<file path="src/rtl/mem_seq_if.sv">
// ============================================================================
// mem_seq_if : MEM-stage op + memory bus bundle for mem_seq     Rev 1.0
// ============================================================================
`default_nettype none

`ifndef WORD_W
`define WORD_W 32
`endif
`ifndef MEM_OP_W
`define MEM_OP_W 4
`endif

interface mem_seq_if #(
   parameter int ADDR_W = 32,
   parameter int WORD_W = `WORD_W
);
   logic                 op_valid;
   logic [`MEM_OP_W-1:0] mem_op;
   logic [ADDR_W-1:0]    addr;
   logic [WORD_W-1:0]    wdata;
   logic                 op_ready;
   logic                 stall;
   logic                 mreq;
   logic                 mwe;
   logic [ADDR_W-1:0]    maddr;
   logic [WORD_W-1:0]    mwdata;
   logic [3:0]           mbe;
   logic                 mack;
   logic [WORD_W-1:0]    mrdata;
   logic                 rdata_valid;
   logic [WORD_W-1:0]    rdata;

   // The sequencer masters the memory bus and serves the pipeline.
   modport master (
      input  op_valid, mem_op, addr, wdata, mack, mrdata,
      output op_ready, stall, mreq, mwe, maddr, mwdata, mbe, rdata_valid, rdata
   );

   modport slave (
      output op_valid, mem_op, addr, wdata, mack, mrdata,
      input  op_ready, stall, mreq, mwe, maddr, mwdata, mbe, rdata_valid, rdata
   );
endinterface

`default_nettype wire

</file>
<file path="src/rtl/mem_seq.sv">
// ============================================================================
// mem_seq : IDLE/REQ/RESP load-store sequencer; MEM_SEQ_MISALIGN_TRAP_EN adds
//           a misaligned-access trap and the misalign port.          Rev 1.0
// ============================================================================
`default_nettype none

`ifndef WORD_W
`define WORD_W 32
`endif
`ifndef MEM_OP_W
`define MEM_OP_W 4
`endif

module mem_seq #(
   parameter int WORD_W = `WORD_W,
   parameter int ADDR_W = 32
) (
   input  wire logic  clk,
   input  wire logic  rst_n,
   mem_seq_if.master  bus
`ifdef MEM_SEQ_MISALIGN_TRAP_EN
   ,
   output logic       misalign
`endif
);

   localparam logic [3:0] OP_WR_BYTE  = 4'd1;
   localparam logic [3:0] OP_WR_HALF  = 4'd2;
   localparam logic [3:0] OP_WR_WORD  = 4'd3;
   localparam logic [3:0] OP_RD_BYTE  = 4'd4;
   localparam logic [3:0] OP_RD_HALF  = 4'd5;
   localparam logic [3:0] OP_RD_WORD  = 4'd6;
   localparam logic [3:0] OP_RD_BYTEU = 4'd7;
   localparam logic [3:0] OP_RD_HALFU = 4'd8;

   typedef enum logic [1:0] {
      IDLE = 2'd0,
      REQ  = 2'd1,
      RESP = 2'd2
   } state_t;

   state_t              r_state;
   state_t              w_next;
   logic [3:0]          r_op;
   logic [1:0]          r_lane;
   logic                r_mwe;
   logic [ADDR_W-1:0]   r_maddr;
   logic [WORD_W-1:0]   r_mwdata;
   logic [3:0]          r_mbe;
   logic [WORD_W-1:0]   r_rdata;

   logic                w_is_store;
   logic                w_is_load;
   logic                w_accept;
   logic                w_trap;
   logic                w_start;
   logic                w_r_is_load;
   logic [3:0]          w_mbe;
   logic [WORD_W-1:0]   w_mwdata;
   logic [7:0]          w_byte;
   logic [15:0]         w_half;
   logic [WORD_W-1:0]   w_ld;
   logic                w_stall;
   logic                w_ready;
   logic                w_mreq;
   logic                w_rvalid;

   assign w_is_store  = (bus.mem_op >= OP_WR_BYTE) && (bus.mem_op <= OP_WR_WORD);
   assign w_is_load   = (bus.mem_op >= OP_RD_BYTE) && (bus.mem_op <= OP_RD_HALFU);
   // Gated by rst_n so stall stays low while reset is held.
   assign w_accept    = rst_n && (r_state == IDLE) && bus.op_valid && (w_is_store || w_is_load);
   assign w_start     = w_accept && !w_trap;
   assign w_r_is_load = (r_op >= OP_RD_BYTE);

`ifdef MEM_SEQ_MISALIGN_TRAP_EN
   logic w_half_op;
   logic w_word_op;
   logic r_misalign;

   assign w_half_op = (bus.mem_op == OP_WR_HALF) || (bus.mem_op == OP_RD_HALF) ||
                      (bus.mem_op == OP_RD_HALFU);
   assign w_word_op = (bus.mem_op == OP_WR_WORD) || (bus.mem_op == OP_RD_WORD);
   assign w_trap    = (w_half_op && bus.addr[0]) || (w_word_op && (bus.addr[1:0] != 2'b00));

   always_ff @(posedge clk or negedge rst_n) begin
      if (!rst_n) begin
         r_misalign <= 1'b0;
      end else begin
         r_misalign <= w_accept && w_trap;
      end
   end

   assign misalign = r_misalign;
`else
   assign w_trap = 1'b0;
`endif

   // Store lane steering from the live op, captured on acceptance.
   always_comb begin
      w_mbe    = 4'b1111;
      w_mwdata = '0;
      case (bus.mem_op)
         OP_WR_BYTE: begin
            w_mbe    = 4'b0001 << bus.addr[1:0];
            w_mwdata = {4{bus.wdata[7:0]}};
         end
         OP_WR_HALF: begin
            w_mbe    = bus.addr[1] ? 4'b1100 : 4'b0011;
            w_mwdata = {2{bus.wdata[15:0]}};
         end
         OP_WR_WORD: begin
            w_mbe    = 4'b1111;
            w_mwdata = bus.wdata;
         end
         default: begin
            w_mbe    = 4'b1111;
            w_mwdata = '0;
         end
      endcase
   end

   always_comb begin
      w_byte = bus.mrdata[{r_lane, 3'b000} +: 8];
      w_half = r_lane[1] ? bus.mrdata[31:16] : bus.mrdata[15:0];
      w_ld   = bus.mrdata;
      case (r_op)
         OP_RD_BYTE:  w_ld = {{24{w_byte[7]}}, w_byte};
         OP_RD_BYTEU: w_ld = {24'h000000, w_byte};
         OP_RD_HALF:  w_ld = {{16{w_half[15]}}, w_half};
         OP_RD_HALFU: w_ld = {16'h0000, w_half};
         default:     w_ld = bus.mrdata;
      endcase
   end

   always_ff @(posedge clk or negedge rst_n) begin
      if (!rst_n) begin
         r_state <= IDLE;
      end else begin
         r_state <= w_next;
      end
   end

   always_comb begin
      w_next   = r_state;
      w_stall  = 1'b0;
      w_ready  = 1'b0;
      w_mreq   = 1'b0;
      w_rvalid = 1'b0;
      case (r_state)
         IDLE: begin
            w_ready = 1'b1;
            w_stall = w_accept;
            if (w_start) begin
               w_next = REQ;
            end
         end
         REQ: begin
            w_mreq  = 1'b1;
            w_stall = 1'b1;
            if (bus.mack) begin
               w_next = w_r_is_load ? RESP : IDLE;
            end
         end
         RESP: begin
            w_rvalid = 1'b1;
            w_next   = IDLE;
         end
         default: begin
            w_next = IDLE;
         end
      endcase
   end

   always_ff @(posedge clk or negedge rst_n) begin
      if (!rst_n) begin
         r_op     <= 4'd0;
         r_lane   <= 2'd0;
         r_mwe    <= 1'b0;
         r_maddr  <= '0;
         r_mwdata <= '0;
         r_mbe    <= 4'b0000;
         r_rdata  <= '0;
      end else begin
         if (w_start) begin
            r_op     <= bus.mem_op;
            r_lane   <= bus.addr[1:0];
            r_mwe    <= w_is_store;
            r_maddr  <= {bus.addr[ADDR_W-1:2], 2'b00};
            r_mwdata <= w_mwdata;
            r_mbe    <= w_mbe;
         end
         if ((r_state == REQ) && bus.mack && w_r_is_load) begin
            r_rdata <= w_ld;
         end
      end
   end

   assign bus.op_ready    = w_ready;
   assign bus.stall       = w_stall;
   assign bus.mreq        = w_mreq;
   assign bus.mwe         = r_mwe;
   assign bus.maddr       = r_maddr;
   assign bus.mwdata      = r_mwdata;
   assign bus.mbe         = r_mbe;
   assign bus.rdata_valid = w_rvalid;
   assign bus.rdata       = r_rdata;

endmodule

`default_nettype wire

</file>
<file path="src/flat_wrapper.sv">
// flat-port wrapper written by rule: the top's interface ports become plain ports
module mem_seq_flat 
#(
   parameter int WORD_W = `WORD_W,
   parameter int ADDR_W = 32
)
  (clk, rst_n, bus_op_valid, bus_mem_op, bus_addr, bus_wdata, bus_mack, bus_mrdata, bus_op_ready, bus_stall, bus_mreq, bus_mwe, bus_maddr, bus_mwdata, bus_mbe, bus_rdata_valid, bus_rdata);
  mem_seq_if #(.ADDR_W(ADDR_W), .WORD_W(WORD_W)) bus_i ();
  input  wire logic clk;
  input  wire logic rst_n;
  input wire logic [$bits(bus_i.op_valid)-1:0] bus_op_valid;
  input wire logic [$bits(bus_i.mem_op)-1:0] bus_mem_op;
  input wire logic [$bits(bus_i.addr)-1:0] bus_addr;
  input wire logic [$bits(bus_i.wdata)-1:0] bus_wdata;
  input wire logic [$bits(bus_i.mack)-1:0] bus_mack;
  input wire logic [$bits(bus_i.mrdata)-1:0] bus_mrdata;
  output wire logic [$bits(bus_i.op_ready)-1:0] bus_op_ready;
  output wire logic [$bits(bus_i.stall)-1:0] bus_stall;
  output wire logic [$bits(bus_i.mreq)-1:0] bus_mreq;
  output wire logic [$bits(bus_i.mwe)-1:0] bus_mwe;
  output wire logic [$bits(bus_i.maddr)-1:0] bus_maddr;
  output wire logic [$bits(bus_i.mwdata)-1:0] bus_mwdata;
  output wire logic [$bits(bus_i.mbe)-1:0] bus_mbe;
  output wire logic [$bits(bus_i.rdata_valid)-1:0] bus_rdata_valid;
  output wire logic [$bits(bus_i.rdata)-1:0] bus_rdata;
  assign bus_i.op_valid = bus_op_valid;
  assign bus_i.mem_op = bus_mem_op;
  assign bus_i.addr = bus_addr;
  assign bus_i.wdata = bus_wdata;
  assign bus_i.mack = bus_mack;
  assign bus_i.mrdata = bus_mrdata;
  assign bus_op_ready = bus_i.op_ready;
  assign bus_stall = bus_i.stall;
  assign bus_mreq = bus_i.mreq;
  assign bus_mwe = bus_i.mwe;
  assign bus_maddr = bus_i.maddr;
  assign bus_mwdata = bus_i.mwdata;
  assign bus_mbe = bus_i.mbe;
  assign bus_rdata_valid = bus_i.rdata_valid;
  assign bus_rdata = bus_i.rdata;
  mem_seq #(.WORD_W(WORD_W), .ADDR_W(ADDR_W)) u_core (.clk(clk), .rst_n(rst_n), .bus(bus_i));
endmodule
</file>
<file path="config.mk">
export PLATFORM = asap7
export DESIGN_NAME = mem_seq_flat
export DESIGN_NICKNAME = d
export VERILOG_FILES = /design/src/rtl/mem_seq_if.sv /design/src/rtl/mem_seq.sv /design/src/flat_wrapper.sv
export SDC_FILE = /design/constraint.sdc
export NUM_CORES = 1
export LEC_CHECK = 0
export ABC_AREA = 1
export BUFFER_PORTS_ARGS = -buffer_cell BUFx2_ASAP7_75t_R
export CAP_MARGIN = 5
export CORE_ASPECT_RATIO = 0.8
export CORE_MARGIN = 0.5
export CORE_UTILIZATION = 40
export CORNER = BC
export DETAILED_ROUTE_END_ITERATION = 8
export HOLD_SLACK_MARGIN = 6.0
export MAX_ROUTING_LAYER = M5
export PLACE_DENSITY = 0.71
export SLEW_MARGIN = 10
export SYNTH_ARGS = -nofsm -noshare
export SYNTH_HDL_FRONTEND = slang
export SYNTH_SLANG_ARGS = --single-unit
export TNS_END_PERCENT = 100
</file>
<file path="constraint.sdc">
# times in ps, capacitances in fF
create_clock -name clk -period 195 [get_ports clk]
set_input_delay 19.5 -clock clk [delete_from_list [all_inputs] [get_ports clk]]
set_output_delay 19.5 -clock clk [all_outputs]
set_load 5 [all_outputs]
</file>
==> flow_summary_export.csv, run 1 <==
group,metric,value,unit
final_layout,syn2layout_area_growth,50.08,%
grt,grt_overflow_total,0,
drt,vias_per_cell,5.948,
synth,yosysSeqAreaShare,43.04,%
status,status,"finished, violations left",
synth,synth-seq-cells,107,
floorplanning,die_w,18.16,µm
timing,final.setup.worst_slack,-8.104,ps
synth,ys_types,24,
floorplanning,rows,50,
power_and_ir_drop,powerDensity,26300,nW/µm²
power_and_ir_drop,irDropWorstVdd,6575,µV
worst_setup_path,worstPathMaxFanout,45,
synth,syn_area_per_cell,0.1307,µm²
floorplanning,die-height,14.73,µm
synth,syn_inst,721,
floorplanning,ios,209,
worst_setup_path,cp.arrival,242,ps
worst_setup_path,required,234,ps
clocking,h-tree-depth,3,
grt,grt_util_m4,2.924,%
synth,async_reset_ff_share,100.0,%
drt,first_pass_iters,4,
placement,gp_congestion,0.6167,
run,drv_cap,0,
final_layout,final_area,141.4,µm²
clocking,cts_sinks,107,
placement,postPlaceCellArea,117.3,µm²
status,violations,"hold timing, setup timing",
timing,timing.fmax,4924,MHz
timing,skew,3.499,ps
worst_setup_path,end_kind,"register",
floorplanning,initial_core_util,40.78,%
worst_setup_path,worst-setup-path-type,"register to register",
grt,first_global_vias,7912,
synth,synth_most_common_cell,"INVx1",
timing,report.final.slew_viol_count,0,
clocking,clockBufferDepth,2,
drt,num_vias,8511,
grt,globalRoutem3Util,20.63,%
clocking,cts-root-buf,"BUFx4",
drt,drt-total-wl,2403,µm
grt,grt_max_degree,108,
worst_setup_path,reg2reg_to,"u_core.bus.maddr[28]$_DFFE_PN0P_",
grt,use_m2,25.60,%
synth,synth_top_cell_area_share,43.04,%
worst_setup_path,r2r_slack,-8,ps
timing,relSlewSlack,28.44,%
timing,finalWorstPathRequiredPeriod,203.1,ps
timing,rsz0062_at_grt,"yes",
grt,grt_usage,13.93,%
drt,drt_iter0_drc,93,
placement,hpwl,1577,µm
grt,grt_pass1_wl,3659,µm
placement,dp_cells,1128,
clocking,cts-buffers-inserted,9,
drt,drcViolationCount,0,
synth,netlist_area,94.25,µm²
floorplanning,core-area,231.1,µm²
worst_setup_path,start_kind,"register",
synth,synth_common_cells,"INVx1, DFFASRHQNx1, NAND2x1",
final_layout,finalNonFillerCells,1431,
grt,gr-max-usage-layer,"M2",
drt,ant_nets,0,
final_layout,nNetsFinal,1430,
synth,synth.largest_area_cell,"DFFASRHQNx1",
timing,whs,-3.196,ps
clocking,cts_tree,"done",
final_layout,antenna_cells,0,
final_layout,drive_above_1_share,44.85,%
timing,tightest_slew,229.0,ps
power_and_ir_drop,p_leak,72.15,nW
drt,wl_per_cell,1.679,µm
synth,yosysWarningCount,1,
clocking,clkLatencyLatePin,51,ps
placement,port_buffers,206,
timing,fin_crit_sh,104.2,%
timing,final-hold-violation-count,15,
hold_path,hold_path_class,"input port to async pin",
worst_setup_path,timing.rr.start,"u_core.r_state[0]$_DFFE_PN0P_",
timing,setup_violations,20,
floorplanning,dieArea,267.5,µm²
clocking,clkSlewWorstSetupHoldPaths,24,ps
synth,synthTopCellsByArea,"DFFASRHQNx1, OAI21x1, AOI21x1",
synth,synth_flop_cell,"DFFASRHQNx1",
worst_setup_path,r2r_cells,7,
==> layer usage <==
metal	share of wire (%)	wire length (µm)	vias up
M1	-	-	3316
M4	10	251	136
M6	0	0	0
M3	47	1140	568
M7	0	0	-
M5	5.1	123	0
M2	37	889	4491
==> power by group <==
group | switching (mW) | internal (mW) | total (mW)
registers | 0.137 | 1.06 | 1.20
logic | 1.26 | 0.796 | 2.06
clock network | 0.321 | 0.143 | 0.464
total | 1.72 | 2.00 | 3.72
==> metrics by stage <==
| step | setup slack, ps | power [mW] | setup TNS [ps] | util [%] |
|---|---|---|---|---|
| 2_1_floorplan | -5.662 | 2.552 | -5.662 | - |
| 3_3_place_gp | 3.737 | 2.996 | 0 | 50.78 |
| 3_5_place_dp | 1.527 | 3.005 | 0 | 50.78 |
| 4_1_cts | -5.361 | 3.629 | -5.361 | 59.10 |
| 5_1_grt | -11.13 | 3.843 | -208.3 | 61.21 |
| 6_report | -8.104 | 3.720 | -93.90 | 61.21 |
==> cell families (layout without fill, tap and decap cells) <==
logic type / Yosys count / count (layout) / share of synthesized area [%]
AOI/OAI and AO/OA: 207 / 207 / 25.39
buffers and inverters: 178 / 680 / 9.855
DFF: 107 / 107 / 43.04
other: 2 / 109 / 0.09282
and+or+nand+nor: 227 / 228 / 21.63
==> placed cells by master, fill, tap and decap left out, types with 4 or more instances in the layout <==
cell type / instances
AND2x2: 27
AND3x1: 8
AO21x1: 9
AOI21x1: 80
BUFx2: 475
BUFx3: 35
BUFx4: 9
BUFx6f: 9
DFFASRHQNx1: 107
INVx1: 137
INVx2: 4
NAND2x1: 98
NAND2x2: 8
NOR2x1: 77
NOR2x2: 4
OA21x2: 11
OAI21x1: 98
OAI22x1: 8
TIEHIx1: 107
==> how the worst max path moves through the flow <==
| stage | start | end | slack, ps | cells after the start |
|---|---|---|---|---|
| after floorplan | u_core.r_state[1]$_DFFE_PN0P_ | bus_stall | -6 | 6 |
| after detailed placement | u_core.r_op[2]$_DFFE_PN0P_ | u_core.bus.rdata[0]$_DFFE_PN0P_ | 2 | 7 |
| after global placement | u_core.r_op[2]$_DFFE_PN0P_ | u_core.bus.rdata[5]$_DFFE_PN0P_ | 4 | 7 |
| after CTS | u_core.r_state[0]$_DFFE_PN0P_ | bus_stall | -5 | 5 |
| after global routing | u_core.r_state[0]$_DFFE_PN0P_ | bus_stall | -11 | 5 |
| final | u_core.r_state[0]$_DFFE_PN0P_ | u_core.bus.maddr[28]$_DFFE_PN0P_ | -8 | 7 |
==> critical path, cell delays in order, from the launching register on <==
cell and delay, ps:
DFFASRHQNx1 48, AND4x2 32, NAND2x2 9, NOR2x2 9
BUFx3 22, BUFx24 29, NAND2x1 15, OAI21x1 8
==> registers in the layout (all words and copies together), names as in the netlist <==
register           count
u_core.bus.mbe         4
u_core.bus.rdata      32
u_core.r_state         2
u_core.bus.maddr      30
u_core.r_lane          2
u_core.r_op            4
u_core.bus.mwdata     32
u_core.bus.mwe         1
==> timing repair <==
action / in CTS / in global routing
hold endpoints to repair: 150 / 99
hold buffers: 230 / 49
endpoints found under the setup margin: 8 / 71
pin swaps: 3 / 5
gates cloned: 0 / 2
setup buffers: 3 / 3
gates resized for setup: 3 / 28
==> layout make-up <==
class | instances | area [µm²]
multi-input cells | 435 | 44.89
well taps | 100 | 2.916
inverters | 142 | 6.328
clock inverters | 7 | 1.152
flip-flops and latches | 107 | 40.56
fillers | 1167 | 89.65
tie cells | 109 | 4.768
repair buffers | 522 | 39.91
clock buffers | 9 | 0.9185
(Power assumes the default switching activity.)
==> inputs of run 2 (changes only) <==
Settings changed: SETUP_SLACK_MARGIN set to 10.0.
==> run 2 against run 1 <==
The flow finishes with violations (setup timing). Flip-flop and latch count is the same. Count of clock-buffer cells in the layout is the same. Sequential share of layout area shrank 0.37 points. Register-to-register slack gained 12 ps. Die area is the same. Worst setup slack lost 5.0 ps. Final cell count grew 1.1%. Global-route usage is essentially flat. Routed wire length grew 1.1%. Non-clock buffer count grew 17. Largest power group unchanged. Highest routed layer unchanged.
==> flow_summary_export.csv, run 2 (same netlist as run 1, synthesis figures left out) <==
group,metric,value,unit
status,status,"finished, violations left",
status,violations,"setup timing",
drt,drcViolationCount,0,
worst_setup_path,cp.arrival,189,ps
worst_setup_path,worstPathMaxFanout,2,
floorplanning,die-height,14.73,µm
worst_setup_path,end_kind,"primary output",
timing,whs,6.275,ps
timing,final-hold-violation-count,0,
timing,skew,4.070,ps
final_layout,final_cell_mix,"BUFx2, INVx1, DFFASRHQNx1, TIEHIx1, NAND2x1",
power_and_ir_drop,p_leak,74.29,nW
grt,grt_overflow_total,0,
clocking,clockBufferDepth,2,
floorplanning,core-area,231.1,µm²
clocking,cts-buffers-inserted,9,
worst_setup_path,required,176,ps
floorplanning,die_w,18.16,µm
worst_setup_path,path_cells,"AND4x2 > NAND2x2 > NOR2x2 > BUFx6f > AO21x2 > BUFx6f",
final_layout,nNetsFinal,1446,
timing,tightest_slew,275.8,ps
clocking,cts-root-buf,"BUFx4",
worst_setup_path,cpMostUsedCell,"BUFx6f",
run,drv_cap,0,
drt,num_vias,8648,
floorplanning,rows,50,
drt,first_pass_iters,4,
worst_setup_path,cp_slowest_cell,"DFFASRHQNx1",
clocking,cts_tree,"done",
final_layout,final_area,143.3,µm²
drt,drt-total-wl,2430,µm
timing,setup_violations,1,
power_and_ir_drop,finalPower,3.682,mW
drt,ant_nets,0,
clocking,cts_sinks,107,
clocking,clkSlewWorstSetupHoldPaths,26,ps
worst_setup_path,critical_path.top_delay_family,"simple AND/OR/NAND/NOR gates",
drt,wl_per_cell,1.679,µm
placement,postPlaceCellArea,117.9,µm²
final_layout,syn2layout_area_growth,52.03,%
floorplanning,ios,209,
floorplanning,initial_core_util,40.78,%
power_and_ir_drop,powerDensity,25700,nW/µm²
worst_setup_path,critical-path-max-stage-delay,46,ps
timing,fin_crit_sh,106.7,%
grt,grt_pass1_wl,3684,µm
hold_path,hold_path_class,"input port to async pin",
drt,vias_per_cell,5.977,
clocking,clkLatencyLatePin,51,ps
drt,wl_m2,903,µm
drt,drt_iter0_drc,154,
worst_setup_path,cp_num_buf_inv,2,
clocking,h-tree-depth,3,
grt,first_global_vias,7953,
grt,grt_max_degree,108,
grt,grt_usage,13.91,%
final_layout,final_common_cell,"BUFx2",
worst_setup_path,start_kind,"register",
final_layout,drive_above_1_share,45.43,%
timing,finalWorstPathRequiredPeriod,208.1,ps
timing,rsz0062_at_grt,"yes",
floorplanning,dieArea,267.5,µm²
timing,relSlewSlack,13.80,%
worst_setup_path,worst-setup-path-type,"register to primary output",
final_layout,antenna_cells,0,
timing,report.final.slew_viol_count,0,
timing,timing.fmax,4806,MHz
placement,hpwl,1574,µm
drt,dr_wl_m3,1177,µm
placement,gp_congestion,0.6212,
power_and_ir_drop,irDropWorstVdd,7297,µV
timing,final.setup.worst_slack,-13.05,ps
drt,m4WireLength,254,µm
placement,port_buffers,206,
-- run 2: changes by cell type in the layout (fill, tap and decap cells not counted), sizes merged --
cell	before	now
BUF	531	548
CKINVDC	2	3
INV	147	146
NOR2	81	80
-- run 2: metrics by stage --
step	setup WS [ps]	TNS, ps	util [%]	cells
after detailed placement	1.172	0	51.02	1132
after floorplan	-4.451	-4.451	-	828
after CTS	-14.74	-14.74	60.00	1389
after global placement	3.363	0	51.02	1132
after global routing	-20.23	-21.78	62.00	1447
final	-13.05	-13.05	62.00	1447
-- run 2: power by group --
group,switching (mW),internal (mW),total (mW)
clock network,0.329,0.148,0.477
logic,1.24,0.765,2.01
registers,0.136,1.06,1.20
total,1.71,1.98,3.68
-- run 2: final timing paths --
path | start | cells after the start | slack, ps | to
min reg2reg | u_core.bus.mwdata[2]$_DFFE_PN0P_ | 1 | 38 | u_core.bus.mwdata[2]$_DFFE_PN0P_
max in group asynchronous | rst_n | 4 | 95 | u_core.bus.rdata[31]$_DFFE_PN0P_
min in group clk | bus_mem_op[0] | 5 | 8 | u_core.r_op[0]$_DFFE_PN0P_
max | u_core.r_state[1]$_DFFE_PN0P_ | 6 | -13 | bus_stall
max reg2reg | u_core.r_state[1]$_DFFE_PN0P_ | 7 | 4 | u_core.bus.maddr[8]$_DFFE_PN0P_
min | rst_n | 4 | 6 | u_core.bus.rdata[13]$_DFFE_PN0P_
-- run 2: layer usage --
layer	vias up	part of all wire, %	global-route usage, %
M2	4561	37	25.12
M4	134	10	3.161
M7	-	0	-
M3	606	48	21.05
M6	0	0	-
M5	0	3.9	3.126
M1	3347	-	-
-- run 2: area by class of cell --
cell class,count,area (µm²)
Clock buffer,9,0.9185
Clock inverter,7,1.443
Fill cell,1182,87.82
Inverter,142,6.357
Multi-Input combinational cell,434,44.63
Sequential cell,107,40.56
Tap cell,100,2.916
Tie cell,109,4.768
Timing Repair Buffer,539,41.68
-- run 2: worst register-to-register path, stage by stage (launching register included) --
cell	delay, ps
DFFASRHQNx1	46
AND4x2	32
NAND2x2	11
NOR2x2	10
BUFx3	25
BUFx12f	27
NAND2x1	21
OAI21x1	7
-- run 2: timing repair --
item,in CTS,in global routing
pin swaps,4,2
setup buffers,8,13
gates resized for setup,14,5
gates cloned,1,1
hold endpoints to repair,160,54
endpoints found under the setup margin,38,89
hold buffers,232,44
